--- config.mk ---
export PLATFORM = ihp-sg13g2
export DESIGN_NAME = seg_scan_ctrl_flat
export DESIGN_NICKNAME = d
export VERILOG_FILES = /design/src/rtl/seg_pkg.sv /design/src/rtl/seg_scan_ctrl_if.sv /design/src/rtl/scan_tick_gen.sv /design/src/rtl/seg_scan_ctrl.sv /design/src/flat_wrapper.sv
export SDC_FILE = /design/constraint.sdc
export NUM_CORES = 1
export LEC_CHECK = 0
export ABC_CLOCK_PERIOD_IN_PS = 2100
export BUFFER_PORTS_ARGS = -buffer_cell sg13g2_buf_2
export CAP_MARGIN = 20
export CORE_MARGIN = 20
export CORE_UTILIZATION = 30
export DETAILED_ROUTE_END_ITERATION = 6
export PLACE_DENSITY = 0.46
export SLEW_MARGIN = 20
export SYNTH_ARGS = -nofsm -noshare
export SYNTH_HDL_FRONTEND = slang
export SYNTH_HIERARCHICAL = 1
export SYNTH_SLANG_ARGS = --single-unit
--- constraint.sdc ---
create_clock -name clk -period 2.1 [get_ports clk]
set_input_delay 0.105 -clock clk [delete_from_list [all_inputs] [get_ports clk]]
set_output_delay 0.105 -clock clk [all_outputs]
set_load 0.05 [all_outputs]
--- src/rtl/seg_pkg.sv ---
// Shared constants, types and helpers for the seven-segment scan controller.
package seg_pkg;

    localparam int         NUM_DIGITS = 4;
    localparam logic [3:0] AN_OFF     = 4'b1111;
    localparam logic [3:0] BCD_MAX    = 4'd9;

    typedef logic [1:0] digit_idx_t;

    // True when digit i and every more significant digit of v are zero.
    function automatic logic upper_zero(input logic [4*NUM_DIGITS-1:0] v,
                                        input digit_idx_t              i);
        logic z;
        z = 1'b1;
        for (int k = 0; k < NUM_DIGITS; k++) begin
            if (k >= int'(i) && v[4*k +: 4] != 4'd0) begin
                z = 1'b0;
            end
        end
        return z;
    endfunction

endpackage

--- src/rtl/seg_scan_ctrl_if.sv ---
// Load handshake and display-side signals of the scan controller.
interface seg_scan_ctrl_if;
    import seg_pkg::*;

    logic                    load;
    logic [4*NUM_DIGITS-1:0] din;
    logic [NUM_DIGITS-1:0]   dp_in;
    logic                    lz_en;
    logic [3:0]              dig_bcd;
    logic [NUM_DIGITS-1:0]   an;
    logic                    dp;
    logic                    load_ack;
    logic                    frame_done;

    modport master (
        output load, din, dp_in, lz_en,
        input  dig_bcd, an, dp, load_ack, frame_done
    );

    modport slave (
        input  load, din, dp_in, lz_en,
        output dig_bcd, an, dp, load_ack, frame_done
    );

endinterface

--- src/rtl/scan_tick_gen.sv ---
// Digit-slot timer: counts REFRESH_DIV cycles per slot and flags the
// leading guard window during which all anodes stay off.
module scan_tick_gen #(
    parameter  int REFRESH_DIV = 100000,
    parameter  int GUARD       = 4,
    localparam int CW          = $clog2(REFRESH_DIV)
) (
    input  logic          clk,
    input  logic          rst,
    output logic          slot_end,
    output logic          guard_active,
    output logic [CW-1:0] cnt
);

    localparam logic [CW-1:0] LAST    = CW'(REFRESH_DIV - 1);
    localparam logic [CW-1:0] GUARD_W = CW'(GUARD);

    assign slot_end     = (cnt == LAST);
    assign guard_active = (cnt < GUARD_W);

    // Free-running slot counter, wraps to zero after the last slot cycle.
    always_ff @(posedge clk or posedge rst) begin
        if (rst) begin
            cnt <= '0;
        end else if (slot_end) begin
            cnt <= '0;
        end else begin
            cnt <= cnt + CW'(1);
        end
    end

endmodule

--- src/rtl/seg_scan_ctrl.sv ---
// Four-digit common-anode scan controller. Holds a committed BCD value,
// steps the digit index each slot and drives one shared decoder nibble
// plus active-low anode and decimal point. Loads are shadowed and only
// committed at the frame boundary so a frame never mixes old and new digits.
module seg_scan_ctrl
    import seg_pkg::*;
#(
    parameter int REFRESH_DIV = 100000,
    parameter int GUARD       = 4
) (
    input  logic           clk,
    input  logic           rst,
    seg_scan_ctrl_if.slave bus
);

    localparam int            CW         = $clog2(REFRESH_DIV);
    localparam logic          GUARD_ON   = (GUARD > 0);
    localparam logic [CW-1:0] GUARD_LAST = CW'((GUARD > 0) ? GUARD - 1 : 0);
    localparam digit_idx_t    LAST_IDX   = digit_idx_t'(NUM_DIGITS - 1);

    logic          slot_end;
    logic          guard_active;
    logic [CW-1:0] cnt;

    scan_tick_gen #(
        .REFRESH_DIV (REFRESH_DIV),
        .GUARD       (GUARD)
    ) u_tick (
        .clk          (clk),
        .rst          (rst),
        .slot_end     (slot_end),
        .guard_active (guard_active),
        .cnt          (cnt)
    );

    digit_idx_t              idx;
    logic [4*NUM_DIGITS-1:0] active;
    logic [NUM_DIGITS-1:0]   act_dp;
    logic [4*NUM_DIGITS-1:0] pend;
    logic [NUM_DIGITS-1:0]   pend_dp;
    logic                    pend_v;

    logic [NUM_DIGITS-1:0]   an_q;
    logic [3:0]              dig_q;
    logic                    dp_q;
    logic                    ack_q;
    logic                    fd_q;

    logic                    guard_end;
    logic                    frame_end;
    logic                    commit;
    logic                    upd;
    logic                    guard_nx;
    logic                    blank_nx;
    logic                    lit_nx;
    digit_idx_t              idx_nx;
    logic [3:0]              nib_nx;
    logic [4*NUM_DIGITS-1:0] active_nx;
    logic [NUM_DIGITS-1:0]   act_dp_nx;

    // Next-state view: outputs are computed from where idx/cnt/active will
    // be after this edge, so they line up with the slot they describe.
    always_comb begin
        guard_end = GUARD_ON && (cnt == GUARD_LAST);
        frame_end = slot_end && (idx == LAST_IDX);
        commit    = frame_end && (pend_v || bus.load);
        active_nx = active;
        act_dp_nx = act_dp;
        if (commit) begin
            active_nx = bus.load ? bus.din   : pend;
            act_dp_nx = bus.load ? bus.dp_in : pend_dp;
        end
        idx_nx   = slot_end ? idx + digit_idx_t'(1) : idx;
        guard_nx = slot_end ? GUARD_ON : (guard_active && !guard_end);
        upd      = slot_end || guard_end;
        nib_nx   = active_nx[{idx_nx, 2'b00} +: 4];
        blank_nx = (nib_nx > BCD_MAX) ||
                   (bus.lz_en && (idx_nx != '0) && upper_zero(active_nx, idx_nx));
        lit_nx   = !guard_nx && !blank_nx;
    end

    // Digit index, committed/shadow value and registered display outputs.
    always_ff @(posedge clk or posedge rst) begin
        if (rst) begin
            idx     <= '0;
            active  <= '0;
            act_dp  <= '0;
            pend    <= '0;
            pend_dp <= '0;
            pend_v  <= 1'b0;
            an_q    <= AN_OFF;
            dig_q   <= '0;
            dp_q    <= 1'b1;
            ack_q   <= 1'b0;
            fd_q    <= 1'b0;
        end else begin
            idx    <= idx_nx;
            active <= active_nx;
            act_dp <= act_dp_nx;
            if (commit) begin
                pend_v <= 1'b0;
            end else if (bus.load) begin
                pend    <= bus.din;
                pend_dp <= bus.dp_in;
                pend_v  <= 1'b1;
            end
            ack_q <= commit;
            fd_q  <= frame_end;
            // Display only moves at slot wrap and at guard release, so
            // lz_en changes land at the next of those edges.
            if (upd) begin
                an_q  <= lit_nx ? ~(4'b0001 << idx_nx) : AN_OFF;
                dp_q  <= lit_nx ? ~act_dp_nx[idx_nx] : 1'b1;
                dig_q <= nib_nx;
            end
        end
    end

    assign bus.an         = an_q;
    assign bus.dig_bcd    = dig_q;
    assign bus.dp         = dp_q;
    assign bus.load_ack   = ack_q;
    assign bus.frame_done = fd_q;

endmodule

--- src/flat_wrapper.sv ---
// flat-port wrapper written by rule: the top's interface ports become plain ports
module seg_scan_ctrl_flat import seg_pkg::*;
#(
    parameter int REFRESH_DIV = 100000,
    parameter int GUARD       = 4
)
  (clk, rst, bus_load, bus_din, bus_dp_in, bus_lz_en, bus_dig_bcd, bus_an, bus_dp, bus_load_ack, bus_frame_done);
  seg_scan_ctrl_if bus_i ();
  input  logic clk;
  input  logic rst;
  input wire logic [$bits(bus_i.load)-1:0] bus_load;
  input wire logic [$bits(bus_i.din)-1:0] bus_din;
  input wire logic [$bits(bus_i.dp_in)-1:0] bus_dp_in;
  input wire logic [$bits(bus_i.lz_en)-1:0] bus_lz_en;
  output wire logic [$bits(bus_i.dig_bcd)-1:0] bus_dig_bcd;
  output wire logic [$bits(bus_i.an)-1:0] bus_an;
  output wire logic [$bits(bus_i.dp)-1:0] bus_dp;
  output wire logic [$bits(bus_i.load_ack)-1:0] bus_load_ack;
  output wire logic [$bits(bus_i.frame_done)-1:0] bus_frame_done;
  assign bus_i.load = bus_load;
  assign bus_i.din = bus_din;
  assign bus_i.dp_in = bus_dp_in;
  assign bus_i.lz_en = bus_lz_en;
  assign bus_dig_bcd = bus_i.dig_bcd;
  assign bus_an = bus_i.an;
  assign bus_dp = bus_i.dp;
  assign bus_load_ack = bus_i.load_ack;
  assign bus_frame_done = bus_i.frame_done;
  seg_scan_ctrl #(.REFRESH_DIV(REFRESH_DIV), .GUARD(GUARD)) u_core (.clk(clk), .rst(rst), .bus(bus_i));
endmodule
==> results of run 1 <==
critical path: stages (launching register included):
cell and delay (ns):
dfrbpq_1 0.23, and4_1 0.20, nand2_2 0.08, nor4_2 0.18, nand3_1 0.17, inv_2 0.06, nand2_2 0.08, inv_4 0.05
buf_2 0.13, nand2_1 0.08, a221oi_1 0.25, a22oi_1 0.13, a21o_1 0.13
placed cells by master (no fill, tap or decap), drive strengths merged, types with 3 or more instances in the layout:
cell,count
and2,21
mux2,40
a221oi,5
dlygate4sd3,12
xnor2,11
a21o,3
or4,4
nand3,8
xor2,7
a21oi,40
inv,26
nand4,8
nor2,33
nand2,13
dfrbpq,71
mux4,3
nor2b,4
and4,3
buf,94
a22oi,4
nor4,13
o21ai,4
nor3,7
nand2b,6
final cells by class:
type | count | area (µm²) | area share (%)
Clock buffer | 17 | 749 | 9.36
Clock inverter | 9 | 49.0 | 0.612
Inverter | 17 | 99.8 | 1.25
Multi-Input combinational cell | 241 | 2810 | 35.1
Sequential cell | 71 | 3480 | 43.4
Timing Repair Buffer | 89 | 822 | 10.3
worst min-delay path by stage:
stage	from	to	slack (ns)	cells past startpoint
2_1_floorplan	bus_din[0]	u_core/pend[0]$_DFFE_PP0N_	0.24	1
4_1_cts	bus_din[0]	u_core/pend[0]$_DFFE_PP0N_	0.002	2
3_3_place_gp	u_core/bus.an[3]$_DFFE_PP1P_	u_core/bus.an[3]$_DFFE_PP1P_	0.29	2
3_5_place_dp	u_core/bus.an[3]$_DFFE_PP1P_	u_core/bus.an[3]$_DFFE_PP1P_	0.29	2
6_report	bus_din[7]	u_core/pend[7]$_DFFE_PP0N_	0.02	2
5_1_grt	bus_din[13]	u_core/pend[13]$_DFFE_PP0N_	0.001	2
per-stage QoR:
step	instances	hold slack (ns)
global route	444	0.00127
finish	444	0.0165
CTS	435	0.00231
floorplan	345	0.236
global placement	402	0.293
detailed placement	402	0.290
layer usage:
layer / vias up / wire length (µm) / global-route usage, %
Metal3: 4 / 6050 / 8.88
Metal5: - / 0 / 0
Metal1: 1478 / - / -
Metal2: 1258 / 6020 / 10.7
Metal4: 0 / 9 / 0
state kept, by name (all words and copies together), names as in the netlist:
register and cells:
u_core/bus.an 4, u_core/idx 2, u_core/active 16, u_core/bus.load_ack 1, u_core/pend 16, u_core/pend_dp 4, u_core/bus.dig_bcd 4, u_core/pend_v 1
u_core/u_tick/cnt 17, u_core/bus.frame_done 1, u_core/bus.dp 1, u_core/act_dp 4
power by group:
group	internal [W]	switching (W)	total [W]
clock	0.00115	0.000467	0.00162
combinational	0.0000692	0.0000596	0.000129
sequential	0.00184	0.0000149	0.00186
total	0.00306	0.000542	0.00361
timing repair:
action,in CTS,in global routing
hold endpoints to repair,7,5
setup buffers,0,4
gates resized for setup,0,1
setup endpoints to repair,0,2
hold buffers,7,5
==> impl_results.md, run 1 <==
- Vias: 2740
- Unrepaired setup endpoints after global routing: false
- Rel. slew slack: 86.7%
- Data required time of the worst path: 2.28 ns
- Clock root buffer: buf_8
- Data arrival time of the critical path: 2.06 ns
- Tap cells: 0
- Final antenna-violating net count: 0
- P per Cell Area: 451 nW/µm²
- First-pass DRT Iterations: 4
- Critical Path Start: u_core/u_tick/cnt[1]$_DFF_PP0_
- Nets@finish: 461
- Max-fanout violation count: 1
- CP Launch Type: flip-flop
- Detailed router's first-iteration violation count: 66
- Avg Inst Size Synth: 19.0 µm²
- Number of global-route vias before repair: 3030
- Register-to-register setup slack: 0.22 ns
- Crit end category: flip-flop
- GPL Wtd Cong: 0.499
- Fin area: 8010 µm²
- Core area: 21200 µm²
- Fmax: 533 MHz
- Max-Cap Viols: 0
- CP endpoint: u_core/bus.dp$_DFFE_PP1P_
- Crit share post-route: 89.3%
- Wire per inst: 27.2 µm
- TritonCTS clock tree: built
- Failing checks: max-fanout violations
- Worst Tran Pin Value: 0.334 ns
- Placed Area: 6980 µm²
- Num CTS Buffers: 17
- First-pass GRT wire length: 19400 µm
- Critical R2R Capture: u_core/bus.dp$_DFFE_PP1P_
- Slew Limit Fails: 0
- Final hold violation count: 0
- N_diodes: 0
- Final setup viols: 0
- Initial antenna violation count: 0
- Core Util, Final: 37.8%
- Skew final: 0.00670 ns
- Filler cell count: 1346
- Setup total negative slack: 0 ns
- Gr usage total: 4.87%
- H-tree depth: 4
- Clock latency at the later pin of the worst-skew pair: 0.29 ns
- Dpl ws: 0.108 ns
- DIE AREA: 35300 µm²
- Gate Count Post-Synth: 345
- HPWL after DPL: 9460 µm
- Drc violations: 0
- Share of cells above drive strength 1: 13.5%
- CP Max Fanout: 8
- IO Count: 35
- Netlist area before placement: 6560 µm²
- CTS sink cnt: 71
- Tmin final: 1.88 ns
- Port bufs: 34
- Vias per cell: 6.17
- Die width: 188 µm
- Clock slew at reported path FFs: 0.03 ns
- Static Leak: 868 nW
- FP Rows: 38
- Largest net degree at the start of global routing: 17
- Mapped Nets: 369
- FF-to-FF Start: u_core/u_tick/cnt[1]$_DFF_PP0_
- Starting Density: 31.0%
- Routed WL: 12100 µm
- Setup CP Type: reg -> reg
- Maximum VDD drop: 0.00277 V
- Hold Path Class: in -> reg
- Die height: 188 µm
- Worst-case reg-to-reg path depth: 12
- Synth Warn #: 5
- Post-route worst setup slack: 0.224 ns
- P&R area growth vs syn: 22.0%
- Gr ovfl total: 0
- Clock buffer depth: 2
- Tot Pwr: 0.00361 W
- Status: complete, but fails checks
No activity file was read; power rests on OpenSTA's default activity.
==> inputs of run 2 (changes only) <==
Settings changed: CELL_PAD_IN_SITES_DETAIL_PLACEMENT set to 1, CELL_PAD_IN_SITES_GLOBAL_PLACEMENT set to 2, PLACE_DENSITY 0.46 to 0.62, SETUP_SLACK_MARGIN set to 0.3.
==> run 2 against run 1 <==
  * Critical endpoint is now u_core/bus.an[1]$_DFFE_PP1P_
  * The run still ends with max-fanout violations unresolved
  * First-iteration DRC count up 83%
  * Sequential power about the same
  * Clock-buffer cell count up 6
  * Clock power up 4%
  * Highest routed layer unchanged
==> impl_results.md, run 2 (synthesis gave the netlist of run 1 again) <==
- Fmax: 564 MHz (+5.8%)
- H-tree depth: 4 (unchanged)
- Max reg flops: 17 (unchanged)
- Unrepaired setup endpoints after global routing: true
- Worst-case reg-to-reg path depth: 10 (-2)
- Min-delay src: bus_din[7]
- Wire per inst: 28.3 µm (+4.1%)
- GPL Wtd Cong: 0.503 (+0.88%)
- FP Rows: 38 (unchanged)
- Placed Area: 6970 µm² (-0.13%)
- Max-Cap Viols: 0 (unchanged)
- Vias: 2905 (+6.0%)
- Critical Path Start: u_core/u_tick/cnt[3]$_DFF_PP0_
- IO Count: 35 (unchanged)
- Nets@finish: 475 (+3.0%)
- Final antenna-violating net count: 0 (unchanged)
- Maximum VDD drop: 0.00592 V (+110%)
- CTS sink cnt: 71 (unchanged)
- Vias per cell: 6.26 (+1.5%)
- Final setup viols: 0 (unchanged)
- Filler cell count: 1443 (+7.2%)
- P&R area growth vs syn: 25.0%
- Number of global-route vias before repair: 3237 (+6.8%)
- HPWL after DPL: 9720 µm (+2.8%)
- Die width: 188 µm (unchanged)
- Commonest non-fill, non-tap cells in the layout: 65 x dfrbpq_1, 55 x buf_1, 42 x buf_2
- Max-fanout violation count: 1 (unchanged)
- CP Launch Type: flip-flop
- Min-Delay Endpoint: u_core/pend[7]$_DFFE_PP0N_
- Largest net degree at the start of global routing: 17 (unchanged)
- Skew final: 0.00504 ns (-0.00166 ns)
- Clock root buffer: buf_8
- Setup total negative slack: 0 ns (unchanged)
- CP Max Fanout: 5 (-3)
- First-pass DRT Iterations: 4 (unchanged)
- Failing checks: max-fanout violations
- Commonest non-fill, non-tap cell in the layout: dfrbpq_1
- Slew Limit Fails: 0 (unchanged)
- Clock slew at reported path FFs: 0.03 ns (about the same)
- Final hold violation count: 0 (unchanged)
- Initial antenna violation count: 0 (unchanged)
- Data required time of the worst path: 2.28 ns (about the same)
- Starting Density: 31.0% (unchanged)
- Critical R2R Capture: u_core/bus.an[1]$_DFFE_PP1P_
- Routed WL: 13200 µm (+8.8%)
- Data arrival time of the critical path: 1.95 ns (-0.11 ns)
- Crit share post-route: 84.5% (-4.9 points)
- FF-to-FF Start: u_core/u_tick/cnt[3]$_DFF_PP0_
- P per Cell Area: 447 nW/µm² (-0.83%)
- Setup CP Type: reg -> reg
- Crit end category: flip-flop
- Register-to-register setup slack: 0.33 ns (+0.10 ns)
- DIE AREA: 35300 µm² (unchanged)
- Port bufs: 34 (unchanged)
- Gr usage total: 5.19% (+0.33 points)
- Clock latency at the later pin of the worst-skew pair: 0.30 ns (about the same)
- Detailed router's first-iteration violation count: 121 (+83%)
- Die height: 188 µm (unchanged)
- Status: complete, but fails checks
- Biggest register: u_core/u_tick/cnt
- Gr ovfl total: 0 (unchanged)
- Core area: 21200 µm² (unchanged)
- TritonCTS clock tree: built
- Tap cells: 0 (unchanged)
- Share of cells above drive strength 1: 16.8% (+3.3 points)
- Top Registers: u_core/u_tick/cnt: 17 flops, u_core/active: 16 flops, u_core/pend: 16 flops
- N_diodes: 0 (unchanged)
- Static Leak: 829 nW (-4.5%)
- Num CTS Buffers: 17 (unchanged)
- First-pass GRT wire length: 20900 µm (+7.6%)
- Clock buffer depth: 2 (unchanged)
- Rel. slew slack: 84.7% (-2.0 points)
- Worst Tran Pin Value: 0.384 ns (+0.0499 ns)
- Hold-critical path depth: 2 (unchanged)
- Hold Path Class: in -> reg
- Tmin final: 1.77 ns (-0.103 ns)
- Drc violations: 0 (unchanged)
- Fin area: 8210 µm² (+2.5%)
run 2: cell types whose count changed in the layout (fill, tap and decap cells not counted), moves of 2 or more:
cell,delta
dfrbpq_2,+6
nor3_2,+2
buf_2,+5
nor3_1,-2
buf_1,+15
dfrbpq_1,-6
dlygate4sd3_1,-2
run 2: area by class of cell:
type / instances / area (µm²) / share of cell area [%]
Inverter: 17 / 99.8 / 1.22
Sequential cell: 71 / 3490 / 42.5
Timing Repair Buffer: 103 / 938 / 11.4
Clock buffer: 23 / 793 / 9.66
Clock inverter: 9 / 49.0 / 0.597
Multi-Input combinational cell: 241 / 2840 / 34.6
run 2: worst max path at each step:
stage	end	slack, ns
4_1_cts	u_core/bus.an[2]$_DFFE_PP1P_	0.30
2_1_floorplan	u_core/bus.dp$_DFFE_PP1P_	0.21
3_3_place_gp	u_core/bus.an[2]$_DFFE_PP1P_	0.17
6_report	u_core/bus.an[1]$_DFFE_PP1P_	0.33
3_5_place_dp	u_core/bus.an[2]$_DFFE_PP1P_	0.12
5_1_grt	u_core/bus.an[1]$_DFFE_PP1P_	0.21
run 2: where the power goes:
| part | switching, W | internal, W | total, W |
|---|---|---|---|
| sequential | 0.0000155 | 0.00185 | 0.00186 |
| combinational | 0.0000595 | 0.0000685 | 0.000128 |
| clock | 0.000494 | 0.00118 | 0.00168 |
| total | 0.000569 | 0.00310 | 0.00367 |
run 2: what timing repair did:
action	4_1_cts	5_1_grt
pin swaps	3	10
hold buffers	8	2
gates resized for setup	7	11
endpoints found under the hold margin	8	2
setup buffers	5	17
setup endpoints to repair	7	23
run 2: per-stage QoR:
step	power (W)	worst slack, ns	util [%]	hold WS [ns]	std cells
floorplan	0.00195	0.207	-	0.236	345
detailed placement	0.00199	0.115	32.9	0.284	400
global placement	0.00199	0.171	32.9	0.276	400
global route	0.00377	0.209	38.8	0.00123	464
CTS	0.00370	0.296	37.8	0.00167	445
finish	0.00367	0.326	38.8	0.0167	464
run 2: layer usage:
| metal | wire (µm) | vias up | share of wire, % | track usage (%) |
|---|---|---|---|---|
| Metal2 | 6610 | 1378 | 50 | 12.0 |
| Metal5 | 0 | - | 0 | 0 |
| Metal1 | - | 1511 | - | - |
| Metal4 | 105 | 0 | 0.80 | 0 |
| Metal3 | 6440 | 16 | 49 | 9.07 |
run 2: worst max-delay path: stages (launching register included):
cell and delay (ns):
dfrbpq_2 0.20, and4_2 0.20, nand2_2 0.07, nor4_2 0.19
buf_2 0.14, nor2_1 0.08, mux2_1 0.16, and2_1 0.11
or4_1 0.24, a221oi_1 0.16, nand2b_1 0.10
==> inputs of run 3 (changes only) <==
Settings changed: ABC_AREA set to 1, ABC_CLOCK_PERIOD_IN_PS 2100 to 1500, PLACE_DENSITY 0.62 to 0.66.
Clock period 2.1 ns to 1.5 ns, I/O delays scaled along.
==> run 3 against run 2 <==
  * The flow finishes with violations (max-fanout violations, negative setup slack)
  * Cell count increased by 39%
  * Power grew 43%
  * Global-route usage is 0.84 points higher
  * Combinational power is 77% higher
  * Die area down 2.2%
  * Worst setup slack worse by 0.82 ns
==> impl_results.md, run 3 <==
- Crit share post-route: 133% (+48 points)
- Hold Path Class: in -> async
- Final setup viols: 43 (+43)
- Biggest register: u_core/u_tick/cnt
- Metal4 Use GR: 0.0393% (+0.039 points)
- Routed length on Metal3: 6200 µm (-3.7%)
- Drc violations: 0 (unchanged)
- First-pass DRT Iterations: 6 (+2)
- Die height: 186 µm (-1.1%)
- Final hold violation count: 0 (unchanged)
- TritonCTS clock tree: built
- Yosys top cell area share: 54.5%
- Gr usage total: 6.04% (+0.84 points)
- Largest net degree at the start of global routing: 17 (unchanged)
- P per Cell Area: 547 nW/µm² (+23%)
- Placed cells: 544 (+36%)
- Setup CP Type: reg -> reg
- Fmax: 502 MHz (-11%)
- Critical Path Start: u_core/u_tick/cnt[14]$_DFF_PP0_
- Crit end category: flip-flop
- Register area share after synthesis: 54.5%
- Grt Metal3 use: 9.25% (+0.18 points)
- Final Non-Filler Cells: 645 (+39%)
- CP Max Fanout: 5 (unchanged)
- Die width: 186 µm (-1.1%)
- Clock root buffer: buf_8
- CTS sink cnt: 71 (unchanged)
- FP Rows: 37 (-2.6%)
- Routed WL: 15200 µm (+15%)
- Nets@finish: 656 (+38%)
- Synth Warn #: 5 (unchanged)
- Num CTS Buffers: 17 (unchanged)
- GPL Wtd Cong: 0.483 (-4.0%)
- Skew final: 0.0149 ns (+0.00984 ns)
- FF-to-FF Start: u_core/u_tick/cnt[14]$_DFF_PP0_
- Synth Flop Type: dfrbpq_1
- Netlist area before placement: 6380 µm² (-2.8%)
- Top Registers: u_core/u_tick/cnt: 17 flops, u_core/active: 16 flops, u_core/pend: 16 flops
- WL Metal4: 162 µm (+54%)
- GR peak layer: Metal2
- Share of cells above drive strength 1: 31.6% (+15 points)
- Most common cell in the netlist: nand2_1
- H-tree depth: 4 (unchanged)
- Static Leak: 685 nW (-17%)
- Post-synth top area cell: dfrbpq_1
- Clock buffer depth: 2 (unchanged)
- Vias per cell: 5.27 (-16%)
- #FFs+latches synth: 71
- Main area contributors after synthesis: dfrbpq_1 54%, nand2_1 9.7%, o21ai_1 6.4%
- Metal2 Routed Length: 8790 µm (+33%)
- HPWL after DPL: 10600 µm (+8.9%)
- Starting Density: 31.4% (+0.37 points)
- Initial antenna violation count: 0 (unchanged)
- Avg Inst Size Synth: 15.6 µm² (-18%)
- Fin area: 9570 µm² (+17%)
- Mapped Nets: 434 (+18%)
- Worst Tran Pin Value: 0.249 ns (-0.135 ns)
- Unrepaired setup endpoints after global routing: true
- Maximum VDD drop: 0.00507 V (-14%)
- Gate Count Post-Synth: 410 (+19%)
- IO Count: 35 (unchanged)
- Vias: 3396 (+17%)
- Core area: 20300 µm² (-3.9%)
- Placed Area: 7450 µm² (+6.8%)
- Commonest non-fill, non-tap cells in the layout: 127 x buf_1, 67 x buf_2, 66 x dfrbpq_1
- Post-synth top cells: 85 x nand2_1, 71 x dfrbpq_1, 49 x inv_1
- Commonest non-fill, non-tap cell in the layout: buf_1
- DIE AREA: 34500 µm² (-2.2%)
- Status: complete, but fails checks
- Number of global-route vias before repair: 3684 (+14%)
- Max-Cap Viols: 0 (unchanged)
- Distinct cells, synth: 29
- Clock slew at reported path FFs: 0.03 ns (about the same)
- Worst-case reg-to-reg path depth: 23 (+13)
- Port bufs: 34 (unchanged)
- Slew Limit Fails: 0 (unchanged)
- N_diodes: 0 (unchanged)
- Rel. slew slack: 90.1% (+5.4 points)
- Gr ovfl total: 0 (unchanged)
- Filler cell count: 1416 (-1.9%)
- Clock latency at the later pin of the worst-skew pair: 0.30 ns (about the same)
- P&R area growth vs syn: 50.0%
- Failing checks: max-fanout violations, negative setup slack
- Max reg flops: 17 (unchanged)
- Tap cells: 0 (unchanged)
- Tmin final: 1.99 ns (+0.219 ns)
- Final antenna-violating net count: 0 (unchanged)
- Detailed router's first-iteration violation count: 148 (+22%)
- First-pass GRT wire length: 23300 µm (+12%)
- Post-route worst setup slack: -0.493 ns (-0.819 ns)
- Max-fanout violation count: 1 (unchanged)
- CP Launch Type: flip-flop
- Wire per inst: 23.5 µm (-17%)
- Metal2 Track Usage GR: 15.6% (+3.6 points)
- Data required time of the worst path: 1.68 ns (-0.60 ns)
- Data arrival time of the critical path: 2.17 ns (+0.22 ns)
-- run 3: worst max-delay path, stage by stage (launching register included) --
cell and delay [ns]:
dfrbpq_2 0.19, inv_2 0.03, nand4_1 0.15, buf_1 0.10, buf_1 0.07, buf_1 0.07
buf_2 0.08, buf_2 0.08, buf_1 0.06, buf_1 0.07, buf_1 0.07, buf_2 0.07
buf_1 0.07, buf_2 0.08, buf_1 0.07, buf_1 0.06, buf_1 0.06, buf_1 0.07
nor4_2 0.10, nand2_1 0.10, nand2_2 0.07, a21oi_2 0.06, nand3_1 0.05, nand2_1 0.05
-- run 3: metrics by stage --
stage                     TNS (ns)  hold slack [ns]  setup WS, ns  total power, W  util (%)
after floorplan              -1.27            0.214        -0.215         0.00277         -
after global placement       -4.59            0.276        -0.373         0.00286      36.6
after detailed placement     -7.17            0.283        -0.428         0.00286      36.6
after CTS                    -5.08           0.0215        -0.361         0.00527      44.2
after global routing        -11.21           0.0459        -0.553         0.00540      47.1
final                        -7.12           0.0398        -0.493         0.00524      47.1
-- run 3: timing repair --
item                       in CTS  in global routing
resized for setup              56                 75
setup buffers                  57                 12
setup endpoints to repair      60                 67
pin swaps                      36                 27
hold buffers                    0                  0
-- run 3: per-layer routing --
| metal | part of all wire (%) | vias to the layer above |
|---|---|---|
| Metal5 | 0.16 | - |
| Metal2 | 58 | 1541 |
| Metal1 | - | 1826 |
| Metal3 | 41 | 27 |
| Metal4 | 1.1 | 2 |
-- run 3: kinds of logic after synthesis --
family	count (synthesis)	synth area share, %
AND/OR/NAND/NOR	209	27.7
flip-flops	71	54.5
buffers and inverters	63	6.74
AO/OA/AOI/OAI	55	8.10
XOR/XNOR	7	1.59
multiplexers	5	1.42
-- run 3: path summary, 6_finish.rpt --
check | end | slack [ns]
worst max register to register | u_core/bus.an[2]$_DFFE_PP1P_ | -0.49
worst min-delay path | u_core/u_tick/cnt[14]$_DFF_PP0_ | 0.04
worst max-delay path | u_core/bus.an[2]$_DFFE_PP1P_ | -0.49
worst min register to register | u_core/pend[7]$_DFFE_PP0N_ | 0.29
max in group asynchronous | u_core/pend[5]$_DFFE_PP0N_ | 0.98
min in group clk | u_core/pend[3]$_DFFE_PP0N_ | 0.07
-- run 3: power breakdown --
| part | internal, W | switching, W | total [W] |
|---|---|---|---|
| logic | 0.0000927 | 0.000135 | 0.000227 |
| registers | 0.00261 | 0.0000206 | 0.00263 |
| clock network | 0.00166 | 0.000724 | 0.00238 |
-- run 3: area by class of cell --
cell class	instances	area, µm²	area share (%)
multi-input cells	276	2690	28.1
repair buffers	214	2240	23.4
clock inverters	9	49.0	0.512
inverters	52	307	3.20
clock buffers	23	793	8.28
flip-flops and latches	71	3490	36.4
